Note: the PDK is modified. The flow below ran on IHP SG13G2 with a modified .lib file, in which the cells' delays, pin capacitances and power were randomly rescaled. The results are therefore not those of the original IHP SG13G2. The other PDK files (.lef, .gds, wire RC) are unchanged.

`config.mk`:
```
export PLATFORM = ihp-sg13g2
export DESIGN_NAME = systolic_array_ctrl
export DESIGN_NICKNAME = d
export VERILOG_FILES = /design/src/rtl/systolic_pkg.sv /design/src/rtl/valid_delay_line.sv /design/src/rtl/systolic_array_ctrl.sv
export SDC_FILE = /design/constraint.sdc
export NUM_CORES = 1
export LEC_CHECK = 0
export ABC_AREA = 1
export BUFFER_PORTS_ARGS = -buffer_cell sg13g2_buf_1
export CAP_MARGIN = 15
export CORE_ASPECT_RATIO = 1.2
export CORE_MARGIN = 25
export CORE_UTILIZATION = 30
export CTS_CLUSTER_DIAMETER = 80
export DETAILED_ROUTE_END_ITERATION = 6
export GPL_TIMING_DRIVEN = 0
export LIB_FILES = /design/modified/sg13g2_stdcell_typ_1p20V_25C.lib
export PLACE_DENSITY = 0.57
export SYNTH_ARGS = -nofsm -noshare
export SYNTH_HDL_FRONTEND = slang
export SYNTH_HIERARCHICAL = 1
export SYNTH_SLANG_ARGS = --single-unit
export TNS_END_PERCENT = 1
```
`constraint.sdc`:
```
create_clock -name clk -period 4.1 [get_ports clk]
set_input_delay 0.41 -clock clk [delete_from_list [all_inputs] [get_ports clk]]
set_output_delay 0.41 -clock clk [all_outputs]
set_load 0.01 [all_outputs]
```
`src/rtl/systolic_pkg.sv`:
```
// Shared state encoding and sizing helpers for the systolic array sequencer.
package systolic_pkg;

  typedef enum logic [2:0] {
    IDLE,
    LOAD_W,
    STREAM,
    DRAIN,
    DONE
  } state_t;

  localparam int DEF_N = 4;

  // A 1-row array still needs a 1-bit address port.
  function automatic int addr_w(input int n);
    return (n > 1) ? $clog2(n) : 1;
  endfunction

  // Feature read latency (1) + row skew (N-1) + column accumulation (N).
  function automatic int lat_out(input int n);
    return 2 * n;
  endfunction

endpackage

```
`src/rtl/valid_delay_line.sv`:
```
// Parameterised-depth 1-bit shift register; tap i is i_din delayed i+1 cycles.
module valid_delay_line #(
  parameter int DEPTH = 8
) (
  input  logic             clk,
  input  logic             rst,
  input  logic             i_din,
  output logic [DEPTH-1:0] o_taps
);

  logic [DEPTH-1:0] r_sh;

  // NOTE: non-blocking assignment lets every stage sample its neighbour's old value.
  always_ff @(posedge clk or posedge rst) begin
    if (rst) r_sh <= '0;
    else     r_sh <= {r_sh[DEPTH-2:0], i_din};
  end

  assign o_taps = r_sh;

endmodule

```
`src/rtl/systolic_array_ctrl.sv`:
```
// Weight-stationary systolic array sequencer: weight load, feature stream, drain.
// Optional WEIGHT_REUSE_EN adds keep_weights to skip reloading resident weights.
module systolic_array_ctrl
  import systolic_pkg::*;
#(
  parameter int N     = DEF_N,
  parameter int CNT_W = 16,
  localparam int AW   = addr_w(N)
) (
  input  logic             clk,
  input  logic             rst,
`ifdef WEIGHT_REUSE_EN
  input  logic             keep_weights,
`endif
  input  logic             start,
  input  logic [CNT_W-1:0] num_vectors,
  output logic             busy,
  output logic             done,
  output logic             w_rd_en,
  output logic [AW-1:0]    w_rd_addr,
  output logic             wen,
  output logic             f_rd_en,
  output logic [CNT_W-1:0] f_rd_addr,
  output logic [N-1:0]     feed_valid,
  output logic             out_valid,
  output logic [CNT_W-1:0] out_idx
);

  localparam int LAT = lat_out(N);

  state_t           r_state;
  logic [CNT_W-1:0] r_m;
  logic             r_busy, r_done, r_w_rd_en, r_wen, r_f_rd_en;
  logic [AW-1:0]    r_w_rd_addr;
  logic [CNT_W-1:0] r_f_rd_addr;
  logic [CNT_W-1:0] r_out_idx;
  logic [LAT-1:0]   w_taps;
  logic             w_line_busy;
  logic             w_skip_load;

`ifdef WEIGHT_REUSE_EN
  logic r_weights_loaded;
  assign w_skip_load = keep_weights && r_weights_loaded;
`else
  assign w_skip_load = 1'b0;
`endif

  valid_delay_line #(.DEPTH(LAT)) u_valid_line (
    .clk    (clk),
    .rst    (rst),
    .i_din  (r_f_rd_en),
    .o_taps (w_taps)
  );

  // Anything short of the output tap still in flight means results are pending.
  assign w_line_busy = |w_taps[LAT-2:0];

  always_ff @(posedge clk or posedge rst) begin
    if (rst) begin
      r_state     <= IDLE;
      r_m         <= '0;
      r_busy      <= 1'b0;
      r_done      <= 1'b0;
      r_w_rd_en   <= 1'b0;
      r_w_rd_addr <= '0;
      r_wen       <= 1'b0;
      r_f_rd_en   <= 1'b0;
      r_f_rd_addr <= '0;
      r_out_idx   <= '0;
`ifdef WEIGHT_REUSE_EN
      r_weights_loaded <= 1'b0;
`endif
    end else begin
      r_wen  <= r_w_rd_en;
      r_done <= 1'b0;
      if (w_taps[LAT-1]) r_out_idx <= r_out_idx + 1'b1;

      case (r_state)
        IDLE: begin
          if (start) begin
            r_busy    <= 1'b1;
            r_m       <= num_vectors;
            r_out_idx <= '0;
            if (!w_skip_load) begin
              r_state     <= LOAD_W;
              r_w_rd_en   <= 1'b1;
              r_w_rd_addr <= AW'(N - 1);
            end else if (num_vectors != '0) begin
              r_state     <= STREAM;
              r_f_rd_en   <= 1'b1;
              r_f_rd_addr <= '0;
            end else begin
              r_state <= DONE;
              r_done  <= 1'b1;
            end
          end
        end

        LOAD_W: begin
          if (r_w_rd_en) begin
            if (r_w_rd_addr == '0) r_w_rd_en   <= 1'b0;
            else                   r_w_rd_addr <= r_w_rd_addr - 1'b1;
          end else begin
            // Wait cycle: the last weight row is being written by wen.
`ifdef WEIGHT_REUSE_EN
            r_weights_loaded <= 1'b1;
`endif
            if (r_m != '0) begin
              r_state     <= STREAM;
              r_f_rd_en   <= 1'b1;
              r_f_rd_addr <= '0;
            end else begin
              r_state <= DONE;
              r_done  <= 1'b1;
            end
          end
        end

        STREAM: begin
          // Compare against M-1 so a maximal M never wraps the address.
          if (r_f_rd_addr == r_m - 1'b1) begin
            r_f_rd_en <= 1'b0;
            r_state   <= DRAIN;
          end else begin
            r_f_rd_addr <= r_f_rd_addr + 1'b1;
          end
        end

        DRAIN: begin
          if (!w_line_busy) begin
            r_state <= DONE;
            r_done  <= 1'b1;
          end
        end

        DONE: begin
          r_busy  <= 1'b0;
          r_state <= IDLE;
        end

        default: r_state <= IDLE;
      endcase
    end
  end

  assign busy       = r_busy;
  assign done       = r_done;
  assign w_rd_en    = r_w_rd_en;
  assign w_rd_addr  = r_w_rd_addr;
  assign wen        = r_wen;
  assign f_rd_en    = r_f_rd_en;
  assign f_rd_addr  = r_f_rd_addr;
  assign feed_valid = w_taps[N-1:0];
  assign out_valid  = w_taps[LAT-1];
  assign out_idx    = r_out_idx;

endmodule

```
`ihp-sg13g2_excerpts/config.mk`:
```
# From ihp-sg13g2/config.mk (excerpt)
# The design's config.mk overrides what is set with ?=.
export DONT_USE_CELLS += \
sg13g2_lgcp_1 \
sg13g2_sighold \
sg13g2_slgcp_1 \
sg13g2_dfrbp_2
export CORE_MARGIN ?= 17.5
export PLACE_DENSITY ?= 0.65
export MIN_ROUTING_LAYER    ?= Metal2
export MAX_ROUTING_LAYER    ?= Metal5
```
`ihp-sg13g2_excerpts/tech.lef`:
```
# From ihp-sg13g2/lef/sg13g2_tech.lef (excerpt)
LAYER Metal1
  TYPE ROUTING ;
  DIRECTION HORIZONTAL ;
  PITCH 0.42 ;
  WIDTH 0.16 ;
END Metal1
LAYER Metal2
  TYPE ROUTING ;
  DIRECTION VERTICAL ;
  PITCH 0.48 ;
  WIDTH 0.20 ;
END Metal2
LAYER Metal3
  TYPE ROUTING ;
  DIRECTION HORIZONTAL ;
  PITCH 0.42 ;
  WIDTH 0.20 ;
END Metal3
LAYER Metal4
  TYPE ROUTING ;
  DIRECTION VERTICAL ;
  PITCH 0.48 ;
  WIDTH 0.20 ;
END Metal4
LAYER Metal5
  TYPE ROUTING ;
  DIRECTION HORIZONTAL ;
  PITCH 0.42 ;
  WIDTH 0.20 ;
END Metal5
# From ihp-sg13g2/lef/sg13g2_stdcell.lef (excerpt)
SITE CoreSite
  CLASS CORE ;
  SIZE 0.48 BY 3.78 ;
END CoreSite
```
`ihp-sg13g2_excerpts/setRC.tcl`:
```
# From ihp-sg13g2/setRC.tcl (excerpt)
# Resistance in kohm and capacitance in pF, per um of wire. Final timing uses extracted values instead.
set_layer_rc -layer Metal2 -resistance 2.53519E-03 -capacitance 1.69121E-04
set_layer_rc -layer Metal3 -resistance 1.54329E-03 -capacitance 1.82832E-04
set_layer_rc -layer Metal4 -resistance 6.31424E-04 -capacitance 1.66454E-04
set_layer_rc -layer Metal5 -resistance 6.84051E-04 -capacitance 8.57431E-05
set_wire_rc -signal -resistance 2.07259E-03 -capacitance 1.73072E-04
set_wire_rc -clock -resistance 2.48603E-03 -capacitance 1.44812E-04
```
`ihp-sg13g2_excerpts/modified/cells.lib`:
```
/* modified .lib (not the original values) */
/* Excerpt of the modified library that the flow read. Cells: for some kinds of gate, the type with
   the most instances after synthesis of run 1. It also covers part of the worst setup path after
   layout of run 1. Delay tables are given for some arcs of that path, cut to the rows and columns
   near its slews and loads. Further tables are examples, with their first few index points only.
   Everything else is left out. */
/* /design/modified/sg13g2_stdcell_typ_1p20V_25C.lib (modified) */
library (sg13g2_stdcell_typ_1p20V_25C) {
  delay_model : table_lookup;
  capacitive_load_unit (1,pf);
  leakage_power_unit : "1pW";
  time_unit : "1ns";
  voltage_unit : "1V";
  input_threshold_pct_fall : 50;
  input_threshold_pct_rise : 50;
  nom_voltage : 1.2;
  output_threshold_pct_fall : 50;
  output_threshold_pct_rise : 50;
  slew_lower_threshold_pct_fall : 20;
  slew_lower_threshold_pct_rise : 20;
  slew_upper_threshold_pct_fall : 80;
  slew_upper_threshold_pct_rise : 80;
  power_lut_template (POWER_7x7ds1) {
    variable_1 : input_transition_time;
    variable_2 : total_output_net_capacitance;
  }
  lu_table_template (TIMING_DELAY_7x7ds1) {
    variable_1 : input_net_transition;
    variable_2 : total_output_net_capacitance;
  }
  power_lut_template (passive_POWER_7x1ds1) {
    variable_1 : input_transition_time;
  }
  cell (sg13g2_a22oi_1) {
    area : 10.8486;
    cell_leakage_power : 86.0963;
    pin (Y) {
      direction : "output";
      function : "!((A1*A2)+(B1*B2))";
      timing () {
        related_pin : "A1";
        timing_sense : negative_unate;
        timing_type : combinational;
        cell_rise (TIMING_DELAY_7x7ds1) {
          index_1 ("0.0186, 0.0966");
          index_2 ("0.001, 0.0234");
          values ( \
            "0.102743, 0.352545", \
            "0.155853, 0.415826" \
          );
        }
      }
    }
    pin (A1) {
      direction : "input";
      capacitance : 0.00319672;
      rise_capacitance : 0.00317299;
      fall_capacitance : 0.00322045;
    }
    pin (A2) {
      direction : "input";
      capacitance : 0.00318856;
      rise_capacitance : 0.00324147;
      fall_capacitance : 0.00313566;
    }
    pin (B1) {
      direction : "input";
      capacitance : 0.00312901;
      rise_capacitance : 0.0032703;
      fall_capacitance : 0.00298772;
    }
    pin (B2) {
      direction : "input";
      capacitance : 0.00310585;
      rise_capacitance : 0.00317115;
      fall_capacitance : 0.00304056;
    }
  }
  cell (sg13g2_and2_1) {
    area : 9.072;
    cell_leakage_power : 89.4465;
    pin (X) {
      direction : "output";
      function : "(A*B)";
      timing () {
        related_pin : "A";
        timing_sense : positive_unate;
        timing_type : combinational;
        cell_rise (TIMING_DELAY_7x7ds1) {
          index_1 ("0.0186, 0.0966");
          index_2 ("0.001, 0.0234, 0.039");
          values ( \
            "0.0855238, 0.174256, 0.230633", \
            "0.127048, 0.217036, 0.273315" \
          );
        }
      }
    }
    pin (A) {
      direction : "input";
      capacitance : 0.0021866;
      rise_capacitance : 0.00218816;
      fall_capacitance : 0.00218504;
    }
    pin (B) {
      direction : "input";
      capacitance : 0.00218106;
      rise_capacitance : 0.00222697;
      fall_capacitance : 0.00213516;
    }
  }
  cell (sg13g2_buf_1) {
    area : 7.2576;
    cell_leakage_power : 72.8092;
    pin (X) {
      direction : "output";
      function : "A";
    }
    pin (A) {
      direction : "input";
      capacitance : 0.00201442;
      rise_capacitance : 0.00204053;
      fall_capacitance : 0.0019883;
    }
  }
  cell (sg13g2_buf_8) {
    area : 23.5872;
    pin (X) {
      direction : "output";
      function : "A";
      timing () {
        related_pin : "A";
        timing_sense : positive_unate;
        timing_type : combinational;
        cell_fall (TIMING_DELAY_7x7ds1) {
          index_1 ("0.174, 0.3294");
          index_2 ("0.001, 0.1872");
          values ( \
            "0.223637, 0.346999", \
            "0.287606, 0.419717" \
          );
        }
      }
    }
    pin (A) {
      direction : "input";
      capacitance : 0.00762354;
      rise_capacitance : 0.00775088;
      fall_capacitance : 0.00749622;
    }
  }
  cell (sg13g2_dfrbpq_1) {
    area : 48.9888;
    cell_leakage_power : 536.042;
    pin (Q) {
      direction : "output";
      function : "IQ";
      timing () {
        related_pin : "CLK";
        timing_sense : non_unate;
        timing_type : rising_edge;
        cell_fall (TIMING_DELAY_7x7ds1) {
          index_1 ("0.0186, 0.0966");
          index_2 ("0.001, 0.0234");
          values ( \
            "0.155828, 0.211209", \
            "0.193813, 0.249322" \
          );
        }
      }
    }
    pin (CLK) {
      direction : "input";
      capacitance : 0.00238192;
      rise_capacitance : 0.00255364;
      fall_capacitance : 0.00218159;
      internal_power () {
        rise_power (passive_POWER_7x1ds1) {
          index_1 ("0.0186, 0.0966");
          values ( \
            "0.0079537, 0.00767556" \
          );
        }
      }
    }
    pin (D) {
      direction : "input";
      capacitance : 0.00122087;
      rise_capacitance : 0.0012122;
      fall_capacitance : 0.00122956;
    }
    pin (RESET_B) {
      direction : "input";
      capacitance : 0.00437453;
      rise_capacitance : 0.00438307;
      fall_capacitance : 0.00436741;
    }
    ff (IQ,IQN) {
      clear : "RESET_B'";
      clocked_on : "CLK";
      next_state : "D";
    }
  }
  cell (sg13g2_inv_1) {
    area : 5.4432;
    cell_leakage_power : 52.2927;
    pin (Y) {
      direction : "output";
      function : "!(A)";
      timing () {
        related_pin : "A";
        timing_sense : negative_unate;
        timing_type : combinational;
        cell_rise (TIMING_DELAY_7x7ds1) {
          index_1 ("0.0186, 0.0966");
          index_2 ("0.001, 0.0234, 0.039");
          values ( \
            "0.0341374, 0.140929, 0.212707", \
            "0.0661234, 0.211449, 0.286088" \
          );
        }
      }
    }
    pin (A) {
      direction : "input";
      capacitance : 0.00306817;
      rise_capacitance : 0.00312354;
      fall_capacitance : 0.00301281;
    }
  }
  cell (sg13g2_mux2_1) {
    area : 18.144;
    cell_leakage_power : 275.9;
    pin (X) {
      direction : "output";
      function : "(!S*A0)+(S*A1)";
      timing () {
        related_pin : "A0";
        timing_sense : positive_unate;
        timing_type : combinational;
        cell_rise (TIMING_DELAY_7x7ds1) {
          index_1 ("0.0186, 0.0966");
          index_2 ("0.001, 0.0234");
          values ( \
            "0.099536, 0.188509", \
            "0.144279, 0.233672" \
          );
        }
      }
    }
    pin (A0) {
      direction : "input";
      capacitance : 0.00250249;
      rise_capacitance : 0.00254071;
      fall_capacitance : 0.00246427;
    }
    pin (A1) {
      direction : "input";
      capacitance : 0.00259615;
      rise_capacitance : 0.00263421;
      fall_capacitance : 0.00255809;
    }
    pin (S) {
      direction : "input";
      capacitance : 0.00454528;
      rise_capacitance : 0.00458693;
      fall_capacitance : 0.00450363;
    }
  }
  cell (sg13g2_nand2_1) {
    area : 7.2576;
    cell_leakage_power : 46.31;
    pin (Y) {
      direction : "output";
      function : "!(A*B)";
      internal_power () {
        related_pin : "B";
        rise_power (POWER_7x7ds1) {
          index_1 ("0.0186, 0.0966, 0.174");
          index_2 ("0.001, 0.0234, 0.039");
          values ( \
            "0.00186061, 0.00200133, 0.00197779", \
            "0.0017151, 0.00187149, 0.00187645", \
            "0.00182606, 0.00181267, 0.00184806" \
          );
        }
      }
    }
    pin (A) {
      direction : "input";
      capacitance : 0.0023376;
      rise_capacitance : 0.00237139;
      fall_capacitance : 0.00230382;
    }
    pin (B) {
      direction : "input";
      capacitance : 0.00241228;
      rise_capacitance : 0.00250778;
      fall_capacitance : 0.00231676;
    }
  }
  cell (sg13g2_nand3_1) {
    area : 9.072;
    pin (Y) {
      direction : "output";
      function : "!(A*B*C)";
      timing () {
        related_pin : "A";
        timing_sense : negative_unate;
        timing_type : combinational;
        cell_fall (TIMING_DELAY_7x7ds1) {
          index_1 ("0.0186, 0.0966, 0.174, 0.3294");
          index_2 ("0.001, 0.0234");
          values ( \
            "0.0522762, 0.214489", \
            "0.0826105, 0.258326", \
            "0.101904, 0.300272", \
            "0.128694, 0.370336" \
          );
        }
      }
    }
    pin (A) {
      direction : "input";
      capacitance : 0.00233261;
      rise_capacitance : 0.00236175;
      fall_capacitance : 0.00230348;
    }
    pin (B) {
      direction : "input";
      capacitance : 0.00243769;
      rise_capacitance : 0.00252308;
      fall_capacitance : 0.0023523;
    }
    pin (C) {
      direction : "input";
      capacitance : 0.00241313;
      rise_capacitance : 0.0025112;
      fall_capacitance : 0.00231505;
    }
  }
  cell (sg13g2_nor2_1) {
    area : 7.2576;
    cell_leakage_power : 63.8511;
    pin (Y) {
      direction : "output";
      function : "!(A+B)";
      internal_power () {
        related_pin : "B";
        rise_power (POWER_7x7ds1) {
          index_1 ("0.0186, 0.0966");
          index_2 ("0.001, 0.0234");
          values ( \
            "0.00124528, 0.00147819", \
            "0.00119877, 0.00133699" \
          );
        }
      }
    }
    pin (A) {
      direction : "input";
      capacitance : 0.00258458;
      rise_capacitance : 0.00256035;
      fall_capacitance : 0.0026088;
    }
    pin (B) {
      direction : "input";
      capacitance : 0.0024812;
      rise_capacitance : 0.00254385;
      fall_capacitance : 0.00241854;
    }
  }
  cell (sg13g2_nor2_2) {
    area : 10.8864;
    pin (Y) {
      direction : "output";
      function : "!(A+B)";
      timing () {
        related_pin : "A";
        timing_sense : negative_unate;
        timing_type : combinational;
        cell_rise (TIMING_DELAY_7x7ds1) {
          index_1 ("0.0186, 0.0966");
          index_2 ("0.001, 0.0234");
          values ( \
            "0.0429401, 0.115761", \
            "0.0683736, 0.149219" \
          );
        }
      }
    }
    pin (A) {
      direction : "input";
      capacitance : 0.00493282;
      rise_capacitance : 0.00489396;
      fall_capacitance : 0.00497168;
    }
    pin (B) {
      direction : "input";
      capacitance : 0.00476367;
      rise_capacitance : 0.00488845;
      fall_capacitance : 0.00463888;
    }
  }
  cell (sg13g2_o21ai_1) {
    area : 9.072;
    cell_leakage_power : 74.7176;
    pin (Y) {
      direction : "output";
      function : "!((A1+A2)*B1)";
      timing () {
        related_pin : "A1";
        timing_sense : negative_unate;
        timing_type : combinational;
        cell_rise (TIMING_DELAY_7x7ds1) {
          index_1 ("0.0186, 0.0966, 0.174");
          index_2 ("0.001, 0.0234");
          values ( \
            "0.100262, 0.33544", \
            "0.143022, 0.384048", \
            "0.170826, 0.425647" \
          );
        }
      }
    }
    pin (A1) {
      direction : "input";
      capacitance : 0.00296696;
      rise_capacitance : 0.00304848;
      fall_capacitance : 0.00288545;
    }
    pin (A2) {
      direction : "input";
      capacitance : 0.00293973;
      rise_capacitance : 0.00310424;
      fall_capacitance : 0.00277522;
    }
    pin (B1) {
      direction : "input";
      capacitance : 0.00282447;
      rise_capacitance : 0.00290367;
      fall_capacitance : 0.00274528;
    }
  }
  cell (sg13g2_or4_1) {
    area : 14.5152;
    cell_leakage_power : 132.797;
    pin (X) {
      direction : "output";
      function : "(A+B+C+D)";
      timing () {
        related_pin : "A";
        timing_sense : positive_unate;
        timing_type : combinational;
        cell_rise (TIMING_DELAY_7x7ds1) {
          index_1 ("0.0186, 0.0966, 0.174");
          index_2 ("0.001, 0.0234");
          values ( \
            "0.0911925, 0.185208", \
            "0.149351, 0.243159", \
            "0.189539, 0.285015" \
          );
        }
      }
    }
    pin (A) {
      direction : "input";
      capacitance : 0.00297603;
      rise_capacitance : 0.00299117;
      fall_capacitance : 0.00296088;
    }
    pin (B) {
      direction : "input";
      capacitance : 0.00287172;
      rise_capacitance : 0.00291209;
      fall_capacitance : 0.00283137;
    }
    pin (C) {
      direction : "input";
      capacitance : 0.00283405;
      rise_capacitance : 0.00289268;
      fall_capacitance : 0.00277543;
    }
    pin (D) {
      direction : "input";
      capacitance : 0.00273963;
      rise_capacitance : 0.00285956;
      fall_capacitance : 0.00261971;
    }
  }
  cell (sg13g2_xnor2_1) {
    area : 14.5152;
    cell_leakage_power : 159.709;
    pin (Y) {
      direction : "output";
      function : "!(A^B)";
      timing () {
        related_pin : "A";
        timing_sense : non_unate;
        timing_type : combinational;
        cell_rise (TIMING_DELAY_7x7ds1) {
          index_1 ("0.0186, 0.0966, 0.174");
          index_2 ("0.001, 0.0234");
          values ( \
            "0.100089, 0.343004", \
            "0.150766, 0.402193", \
            "0.182247, 0.453315" \
          );
        }
      }
    }
    pin (A) {
      direction : "input";
      capacitance : 0.00657749;
      rise_capacitance : 0.00661633;
      fall_capacitance : 0.00653866;
    }
    pin (B) {
      direction : "input";
      capacitance : 0.00595332;
      rise_capacitance : 0.00597824;
      fall_capacitance : 0.0059284;
    }
  }
}
```
Results with the modified .lib:
; ---- Use of the excerpt's cells after synthesis of run 1
[synth_cell_usage]
columns = cell, count, total_area_um2
row1 = nand2_1, 92, 667.7
row2 = nor2_1, 76, 551.6
row3 = dfrbpq_1, 66, 3233.3
row4 = inv_1, 51, 277.6
row5 = nand3_1, 23, 208.7
row6 = nor2_2, 21, 228.6
row7 = o21ai_1, 16, 145.2
row8 = buf_1, 6, 43.5
row9 = mux2_1, 3, 54.4
row10 = xnor2_1, 2, 29.0
row11 = a22oi_1, 2, 21.7
row12 = buf_8, 1, 23.6
row13 = or4_1, 1, 14.5
row14 = and2_1, 1, 9.1
row15 = other types (17), 83, 878.2
row16 = total, 444, 6386.6

; ---- Slew, load and delay along the final worst setup path of run 1
; Loads are pin plus wire capacitance. Wire resistance can move a delay away from a plain table lookup.
[layout_path_start]
kind = flip-flop to flip-flop
launch_clk_at_ns = 0.5472
[layout_path_arcs]
columns = cell, arc, edge_in_out, input_wire_delay_ns, input_transition_ns, load_pF, cell_delay_ns
row1 = dfrbpq_1, CLK to Q, rise to fall, 0.0000, 0.0573, 0.0218, 0.2258
row2 = nor2_2, A to Y, fall to rise, 0.0004, 0.0751, 0.0106, 0.0950
row3 = nand3_1, A to Y, rise to fall, 0.0001, 0.0744, 0.0232, 0.2437
row4 = nor3_2, C to Y, fall to rise, 0.0005, 0.2482, 0.0177, 0.2003
row5 = nand3_1, A to Y, rise to fall, 0.0002, 0.1831, 0.0140, 0.2203
row6 = nor3_2, C to Y, fall to rise, 0.0001, 0.1865, 0.0140, 0.1648
row7 = nand3_1, A to Y, rise to fall, 0.0002, 0.1511, 0.0144, 0.2105
row8 = nor3_2, C to Y, fall to rise, 0.0001, 0.1830, 0.0147, 0.1682
row9 = nand3_1, A to Y, rise to fall, 0.0004, 0.1552, 0.0168, 0.2328
row10 = nand2_1, B to Y, fall to rise, 0.0002, 0.2064, 0.0029, 0.0942
row11 = nand2_1, A to Y, rise to fall, 0.0000, 0.0698, 0.0028, 0.0639
row12 = nand2_1, A to Y, fall to rise, 0.0000, 0.0448, 0.0041, 0.0472
row13 = nand3_1, B to Y, rise to fall, 0.0000, 0.0476, 0.0076, 0.1238
row14 = nand2_2, A to Y, fall to rise, 0.0001, 0.1277, 0.0161, 0.0899
row15 = nand2_2, A to Y, rise to fall, 0.0001, 0.0710, 0.0659, 0.2335
row16 = buf_8, A to X, fall to fall, 0.0022, 0.2421, 0.0172, 0.2627
row17 = buf_1, A to X, fall to fall, 0.0002, 0.0566, 0.0535, 0.3428
row18 = nor2_2, B to Y, fall to rise, 0.0009, 0.3037, 0.0070, 0.1169
row19 = nor2_2, A to Y, rise to fall, 0.0001, 0.0970, 0.0022, 0.0559
[layout_capture]
arrival_ns = 3.7452
required_ns = 4.5383
setup_slack_ns = 0.7932

Results with the modified .lib:
==> results of run 1 <==
[power groups by stage]
stage               logic, mW  clock network [mW]  registers (mW)
floorplan             0.00555                   0           0.599
global placement       0.0120                   0           0.600
detailed placement     0.0146                   0           0.597
CTS                    0.0147               0.674           0.587
global route           0.0162               0.705           0.587
finish                 0.0138               0.659           0.587
[flip-flops by register name, indices dropped and copies added (netlist names)]
name / cells
r_state: 3
w_rd_addr: 2
f_rd_addr: 16
out_idx: 16
wen: 1
f_rd_en: 1
busy: 1
r_m: 16
w_rd_en: 1
u_valid_line/o_taps: 8
done: 1
[cells in the mapped netlist]
cell                  number  area share, %
sg13g2_nand2_1            92             10
sg13g2_nor2_1             76            8.6
sg13g2_dfrbpq_1           66             51
sg13g2_inv_1              51            4.3
sg13g2_nor3_1             35            5.0
sg13g2_nand3_1            23            3.3
sg13g2_nor2_2             21            3.6
sg13g2_nor2b_1            17            2.4
sg13g2_o21ai_1            16            2.3
sg13g2_buf_1               6           0.68
sg13g2_nand2b_1            5           0.71
sg13g2_nand3b_1            5           0.99
sg13g2_nor3_2              4            1.0
sg13g2_mux2_1              3           0.85
sg13g2_nand4_1             3           0.51
sg13g2_a21oi_1             2           0.28
sg13g2_a22oi_1             2           0.34
sg13g2_inv_2               2           0.23
sg13g2_nand2_2             2           0.34
sg13g2_xnor2_1             2           0.45
sg13g2_a21o_1              1           0.20
sg13g2_and2_1              1           0.14
sg13g2_buf_16              1           0.71
sg13g2_buf_8               1           0.37
sg13g2_dlygate4sd1_1       1           0.23
sg13g2_inv_4               1           0.17
sg13g2_inv_8               1           0.28
sg13g2_mux2_2              1           0.31
sg13g2_nor2b_2             1           0.20
sg13g2_nor4_1              1           0.17
sg13g2_or4_1               1           0.23
[metrics by stage]
stage,cells,cell area (µm²)
floorplan,444,6387
global placement,506,6837
detailed placement,524,6967
CTS,555,7844
global route,555,7844
finish,555,7844
[final cells by class]
class / count / area (µm²) / area share [%]
plain buffers: 9 / 127.0 / 1.619
clock buffers: 31 / 876.4 / 11.17
repair buffers: 80 / 580.6 / 7.402
flip-flops and latches: 66 / 3233 / 41.22
inverters: 55 / 321.1 / 4.094
multi-input cells: 314 / 2705 / 34.49
[metal layers]
layer	track usage (%)	part of all wire (%)	up-vias	wire length, µm
Metal5	0	0	-	0
Metal2	12.61	57	1342	7677
Metal1	-	-	1668	-
Metal3	7.661	42	31	5683
Metal4	0	0.93	2	125
[worst min-delay path by stage]
stage	startpoint	to
after floorplan	u_valid_line/o_taps[4]	u_valid_line/o_taps[5]
after global placement	u_valid_line/o_taps[4]	u_valid_line/o_taps[5]
after detailed placement	u_valid_line/o_taps[5]	u_valid_line/o_taps[6]
after CTS	num_vectors[2]	r_m[2]
after global routing	num_vectors[2]	r_m[2]
final	num_vectors[12]	r_m[12]
[kinds of logic after synthesis]
kind of cell / synth area share [%]
compound gates: 3.095
flops: 50.63
mux: 1.165
buf+inv: 7.017
xor+xnor: 0.4546
simple gates: 37.64
[critical path: cells and delay by family (launching register included)]
kind | cells | cell delay, ns
AND/OR/NAND/NOR | 16 | 2.35
buffers and inverters | 2 | 0.60
flip-flops | 1 | 0.23
==> results.md, run 1 <==
* Global routing usage summed across all routing layers at 4.940%
* Final hold violation count at 0
* Launch point of the worst reg-to-reg path: r_m[0]
* Fraction of power consumed by combinational cells at under 10%
* Total of buffers placed on input and output ports at between 60 and 70
* Dpl hpwl at 10720 µm
* Clk pin slew, worst setup/hold paths at approximately 0.06 ns
* Proportion of synthesized chip area in sequential cells at 50.63%
* Maximum fanout encountered on the critical timing path at 8
* Maximum number of pins on one net before global-route repair at 17
* Yosys Warn Count at 4
* RSZ-0062 raised after global routing: no
* Average detailed-routed wire length per instance at 24.30 µm
* Combined area of all synthesized cells at approximately 6400 µm²
* Top-level port count at 63
* Iteration-0 DRC Markers at 106
* Hold Path Class: in2reg
* Vias in the first global route at 3105
* Number of distinct library cells after synthesis at 31
* Final setup skew at about 0.0042 ns
* Maximum vdd ir drop at 1.003 mV
* Max H-tree Level at 4
* Setup repair bufs after CTS at 0
* Global-route wire length before repair at ~21000 µm
* Number of storage elements in the synthesis netlist at 66
* Number of cells produced by synthesis at 444
* Critical Path Source: r_m[0]
* TritonCTS clock tree: done
* Violations in the final reports: fanout limit
* Die width at around 180 µm
* Number of max-fanout violations in the final report at 1
* Detail-routed via count per cell at 5.483
* Clock root buffer: sg13g2_buf_8
* Die Span Y at 209.8 µm
* Syn_area_per_cell at 14.38 µm²
* Minimum hold slack at 0.08882 ns
* Post-layout minimum cycle time at 3.307 ns
* Crit-path cells: nor2_2 > nand3_1 > nor3_2 > nand3_1 > nor3_2 > nand3_1 > nor3_2 > nand3_1 > nand2_1 > nand2_1 > nand2_1 > nand3_1 > nand2_2 > nand2_2 > buf_8 > buf_1 > nor2_2 > nor2_2
* Net switching share of the total power at 18.45%
* Crit path to: f_rd_addr[7]
* Fill cells at 1333
* Count of nets left with antenna violations after detail routing at 0
* Layout Area Growth over Synthesis at 22.81%
* Starting density of the core at a little under a third
* Slew at the pin with the worst max-slew slack at 0.4221 ns
* Run status: complete, but fails checks
* Static leakage at 653.8 nW
* Endpoints failing setup at 0
* Detailed-route via count at roughly 3000
* Remaining DRCs at 0
* Critical path's most frequent cell: sg13g2_nand3_1
* Worst max-slew margin expressed relative to the limit at 83.17%
* Reg power frac at 46.6%
* 1st-pass router iterations at 4
* Final #Nets at 562
* Most common cell after layout, fill and taps aside: sg13g2_nand2_1
* Core region area at ~21000 µm²
* Final design utilization at approximately two fifths
* Slowest library cell on the worst path: sg13g2_buf_1
* Routability congestion estimate from global placement at 0.4905
* Critical Path Start Type: flip-flop
* Total number of placement rows at ~40
* Fraction of layout cells with a size suffix above 1 at 11.89%
* Arr. time, crit path at 3.75 ns
* Number of tapcells at 0
* Largest buffer count on any clock path at 2
* Diodes inserted at 0
* Req. time, crit path at ~4.5 ns
* Clk network pwr share at between 50% and 60%
* Post-Place Setup Slack at a little under 0.8 ns
* Critical setup path kind: reg2reg
* Capturing point of the worst reg2reg path: f_rd_addr[7]
* Switching power of the nets at 0.2326 mW
* Post-CTS resize count at 0
* Number of max-slew violations in the final report at 0
* Final total power at 1.261 mW
* CTS Hold Buffers Added at 0
* Post-route setup TNS at 0 ns
* Total Die Area at between 30000 and 40000 µm²
* Total CTS buffers at 17
* Number of clock sinks at 66
* Number of violations of the max-capacitance limit at 0
* Ratio of final minimum period to clock period at 80.65%
* Post-synth net total at 463
* Setup slack after layout at 0.7931 ns
* Number of stages on the worst hold path at 3
* Antenna violations before repair at 0
* Most frequent cells in the layout: sg13g2_nand2_1 (92), sg13g2_buf_1 (86), sg13g2_nor2_1 (76)
* Total routed wirelength at 13490 µm
* Worst stage delay on the critical path at about 0.34 ns
* Cell-internal power at 1.027 mW
* GR Overflow Total at 0
* Setup slack of the worst register-to-register path at 0.79 ns
* Timing-limited maximum frequency at 302.4 MHz
* Clock Latency Late Sink at 0.55 ns
* Kind of end point of the critical path: flip-flop
* Count of cells along the worst register-to-register path at 18
* P per Cell Area at 160.7 nW/µm²
No activity file was read; power rests on OpenSTA's default activity.
==> run 2, diff against run 1 <==
==> constraint.sdc (replaced) <==
create_clock -name clk -period 3.25 [get_ports clk]
set_input_delay 0.325 -clock clk [delete_from_list [all_inputs] [get_ports clk]]
set_output_delay 0.325 -clock clk [all_outputs]
set_load 0.01 [all_outputs]
Results with the modified .lib:
==> run 2 against run 1 <==
Count of clock-buffer cells in the layout stayed put. Sequential power rose by 26%. The flow still finishes with violations (fanout limit). Critical endpoint unchanged. First-iteration DRC count increased by 12%. Setup slack got worse by 0.48 ns. Register-to-register slack got worse by 0.48 ns. Power rose by 26%. Via count rose by 3.4%. Worst hold slack got worse by 0.056 ns.
==> results.md, run 2 (same netlist as run 1, synthesis figures left out) <==
* Run status: complete, but fails checks
* Violations in the final reports: fanout limit
* RSZ-0062 raised after global routing: no
* Critical setup path kind: reg2reg
* Clock Latency Late Sink at 0.55 ns
* Endpoints failing setup at 0
* Detailed-route via count at 3145
* Total of buffers placed on input and output ports at just over 60
* Slew at the pin with the worst max-slew slack at 0.4008 ns
* Global-route wire length before repair at 21010 µm
* Setup slack after layout at about 0.31 ns
* Global routing usage summed across all routing layers at 4.943%
* Core region area at about 20000 µm²
* Layout Area Growth over Synthesis at 28.75%
* Number of max-slew violations in the final report at 0
* Hold Path Class: in2reg
* Arr. time, crit path at 3.38 ns
* Kind of end point of the critical path: flip-flop
* Remaining DRCs at 0
* GR Overflow Total at 0
* Clk pin slew, worst setup/hold paths at around 0.060 ns
* Maximum vdd ir drop at about 1.3 mV
* Total CTS buffers at 17
* Total routed wirelength at 13720 µm
* Starting density of the core at 31.11%
* Iteration-0 DRC Markers at 119
* Die width at 183.2 µm
* P per Cell Area at 193.9 nW/µm²
* Number of violations of the max-capacitance limit at 0
* Timing-limited maximum frequency at 340.6 MHz
* Antenna violations before repair at 0
* Number of tapcells at 0
* Final total power at ~1.6 mW
* Routability congestion estimate from global placement at between 0.4 and 0.5
* Maximum fanout encountered on the critical timing path at 8
* Critical Path Start Type: flip-flop
* Ratio of final minimum period to clock period at 90.34%
* Number of clock sinks at 66
* Final #Nets at 592
* Final hold violation count at 0
* Number of max-fanout violations in the final report at 1
* Die Span Y at 209.8 µm
* Maximum number of pins on one net before global-route repair at 17
* Total placed instance area at 6967 µm²
* Diodes inserted at 0
* Most frequent cells in the layout: sg13g2_buf_1 (103), sg13g2_nand2_1 (92), sg13g2_nor2_1 (76)
* Static leakage at 639.8 nW
* Fraction of layout cells with a size suffix above 1 at 11.97%
* Total non-filler cell area in the finished layout at 8223 µm²
* Req. time, crit path at roughly 3.7 ns
* TritonCTS clock tree: done
* Total number of placement rows at 41
* Average detailed-routed wire length per instance at 23.46 µm
* Final setup skew at 0.004842 ns
* Post-route setup TNS at 0 ns
* Top-level port count at between 60 and 70
* Post-layout minimum cycle time at slightly below 3 ns
* Detail-routed via count per cell at 5.376
* 1st-pass router iterations at 4
* Max H-tree Level at 4
* Clock root buffer: sg13g2_buf_8
* Worst max-slew margin expressed relative to the limit at a little over four fifths
* Post-Place Setup Slack at -0.07617 ns
* Largest buffer count on any clock path at 2
* Vias in the first global route at 3135
* Most common cell after layout, fill and taps aside: sg13g2_buf_1
* Count of nets left with antenna violations after detail routing at 0
* Dpl hpwl at 10720 µm
* Total Die Area at 38440 µm²
==> run 2: worst max-delay path, cell delays in order, from the launching register on <==
cell and delay [ns]:
sg13g2_dfrbpq_2 0.21, sg13g2_nor2_2 0.08, sg13g2_nand3_1 0.23, sg13g2_nor3_2 0.20, sg13g2_nand3_1 0.19, sg13g2_nor3_2 0.18
sg13g2_nand3_1 0.20, sg13g2_buf_1 0.20, sg13g2_nand2_1 0.06, sg13g2_nand2_1 0.06, sg13g2_nand2_1 0.04, sg13g2_nand2_1 0.07
sg13g2_nor3_1 0.15, sg13g2_nand3_1 0.15, sg13g2_nand2_2 0.09, sg13g2_nand2_2 0.21, sg13g2_buf_8 0.25, sg13g2_buf_16 0.16
sg13g2_nor2_2 0.06, sg13g2_nor2_2 0.04
==> run 2: stage by stage <==
step / hold WS, ns / util (%) / std cells
3_3_place_gp: 0.1957 / 33.30 / 506
5_1_grt: 0.02280 / 40.05 / 585
2_1_floorplan: 0.1935 / - / 444
3_5_place_dp: 0.1992 / 33.93 / 524
4_1_cts: 0.0007844 / 38.78 / 562
6_report: 0.03258 / 40.05 / 585
==> run 2: cell type report <==
| cell class | instances | area (µm²) |
|---|---|---|
| plain buffers | 9 | 127.0 |
| multi-input cells | 314 | 2705 |
| inverters | 55 | 324.8 |
| repair buffers | 110 | 952.6 |
| clock buffers | 31 | 876.4 |
| flip-flops and latches | 66 | 3237 |
| fillers | 1315 | 12310 |
==> run 2: routing by layer <==
metal	GRT usage, %	vias up	routed length (µm)
Metal3	7.661	37	5706
Metal1	-	1725	-
Metal2	12.62	1383	7846
Metal5	0	-	0
Metal4	0	0	169
==> run 2: path summary, 6_finish.rpt <==
path                                   startpoint                     end  slack, ns  depth (start not counted)
setup / recovery                           r_m[0]            f_rd_addr[7]       0.31                         19
hold / removal                    num_vectors[13]                 r_m[13]       0.03                          3
setup reg to reg                           r_m[0]            f_rd_addr[7]       0.31                         19
hold reg to reg            u_valid_line/o_taps[5]  u_valid_line/o_taps[6]       0.22                          0
max in group asynchronous                     rst              out_idx[7]       1.66                          5
min in group asynchronous                     rst  u_valid_line/o_taps[0]       0.24                          2
==> run 2: timing repair <==
item,CTS,global route
hold endpoints to repair,7,4
hold buffers,7,4
gates resized for setup,2,8
setup buffers,0,19
setup endpoints to repair,11,12
pin swaps,0,9
cloned,0,0
==> run 2: power breakdown <==
group / switching (mW) / internal [mW] / total (mW)
combinational: 0.0145 / 0.00850 / 0.0230
sequential: 0.000528 / 0.740 / 0.741
clock: 0.278 / 0.552 / 0.830
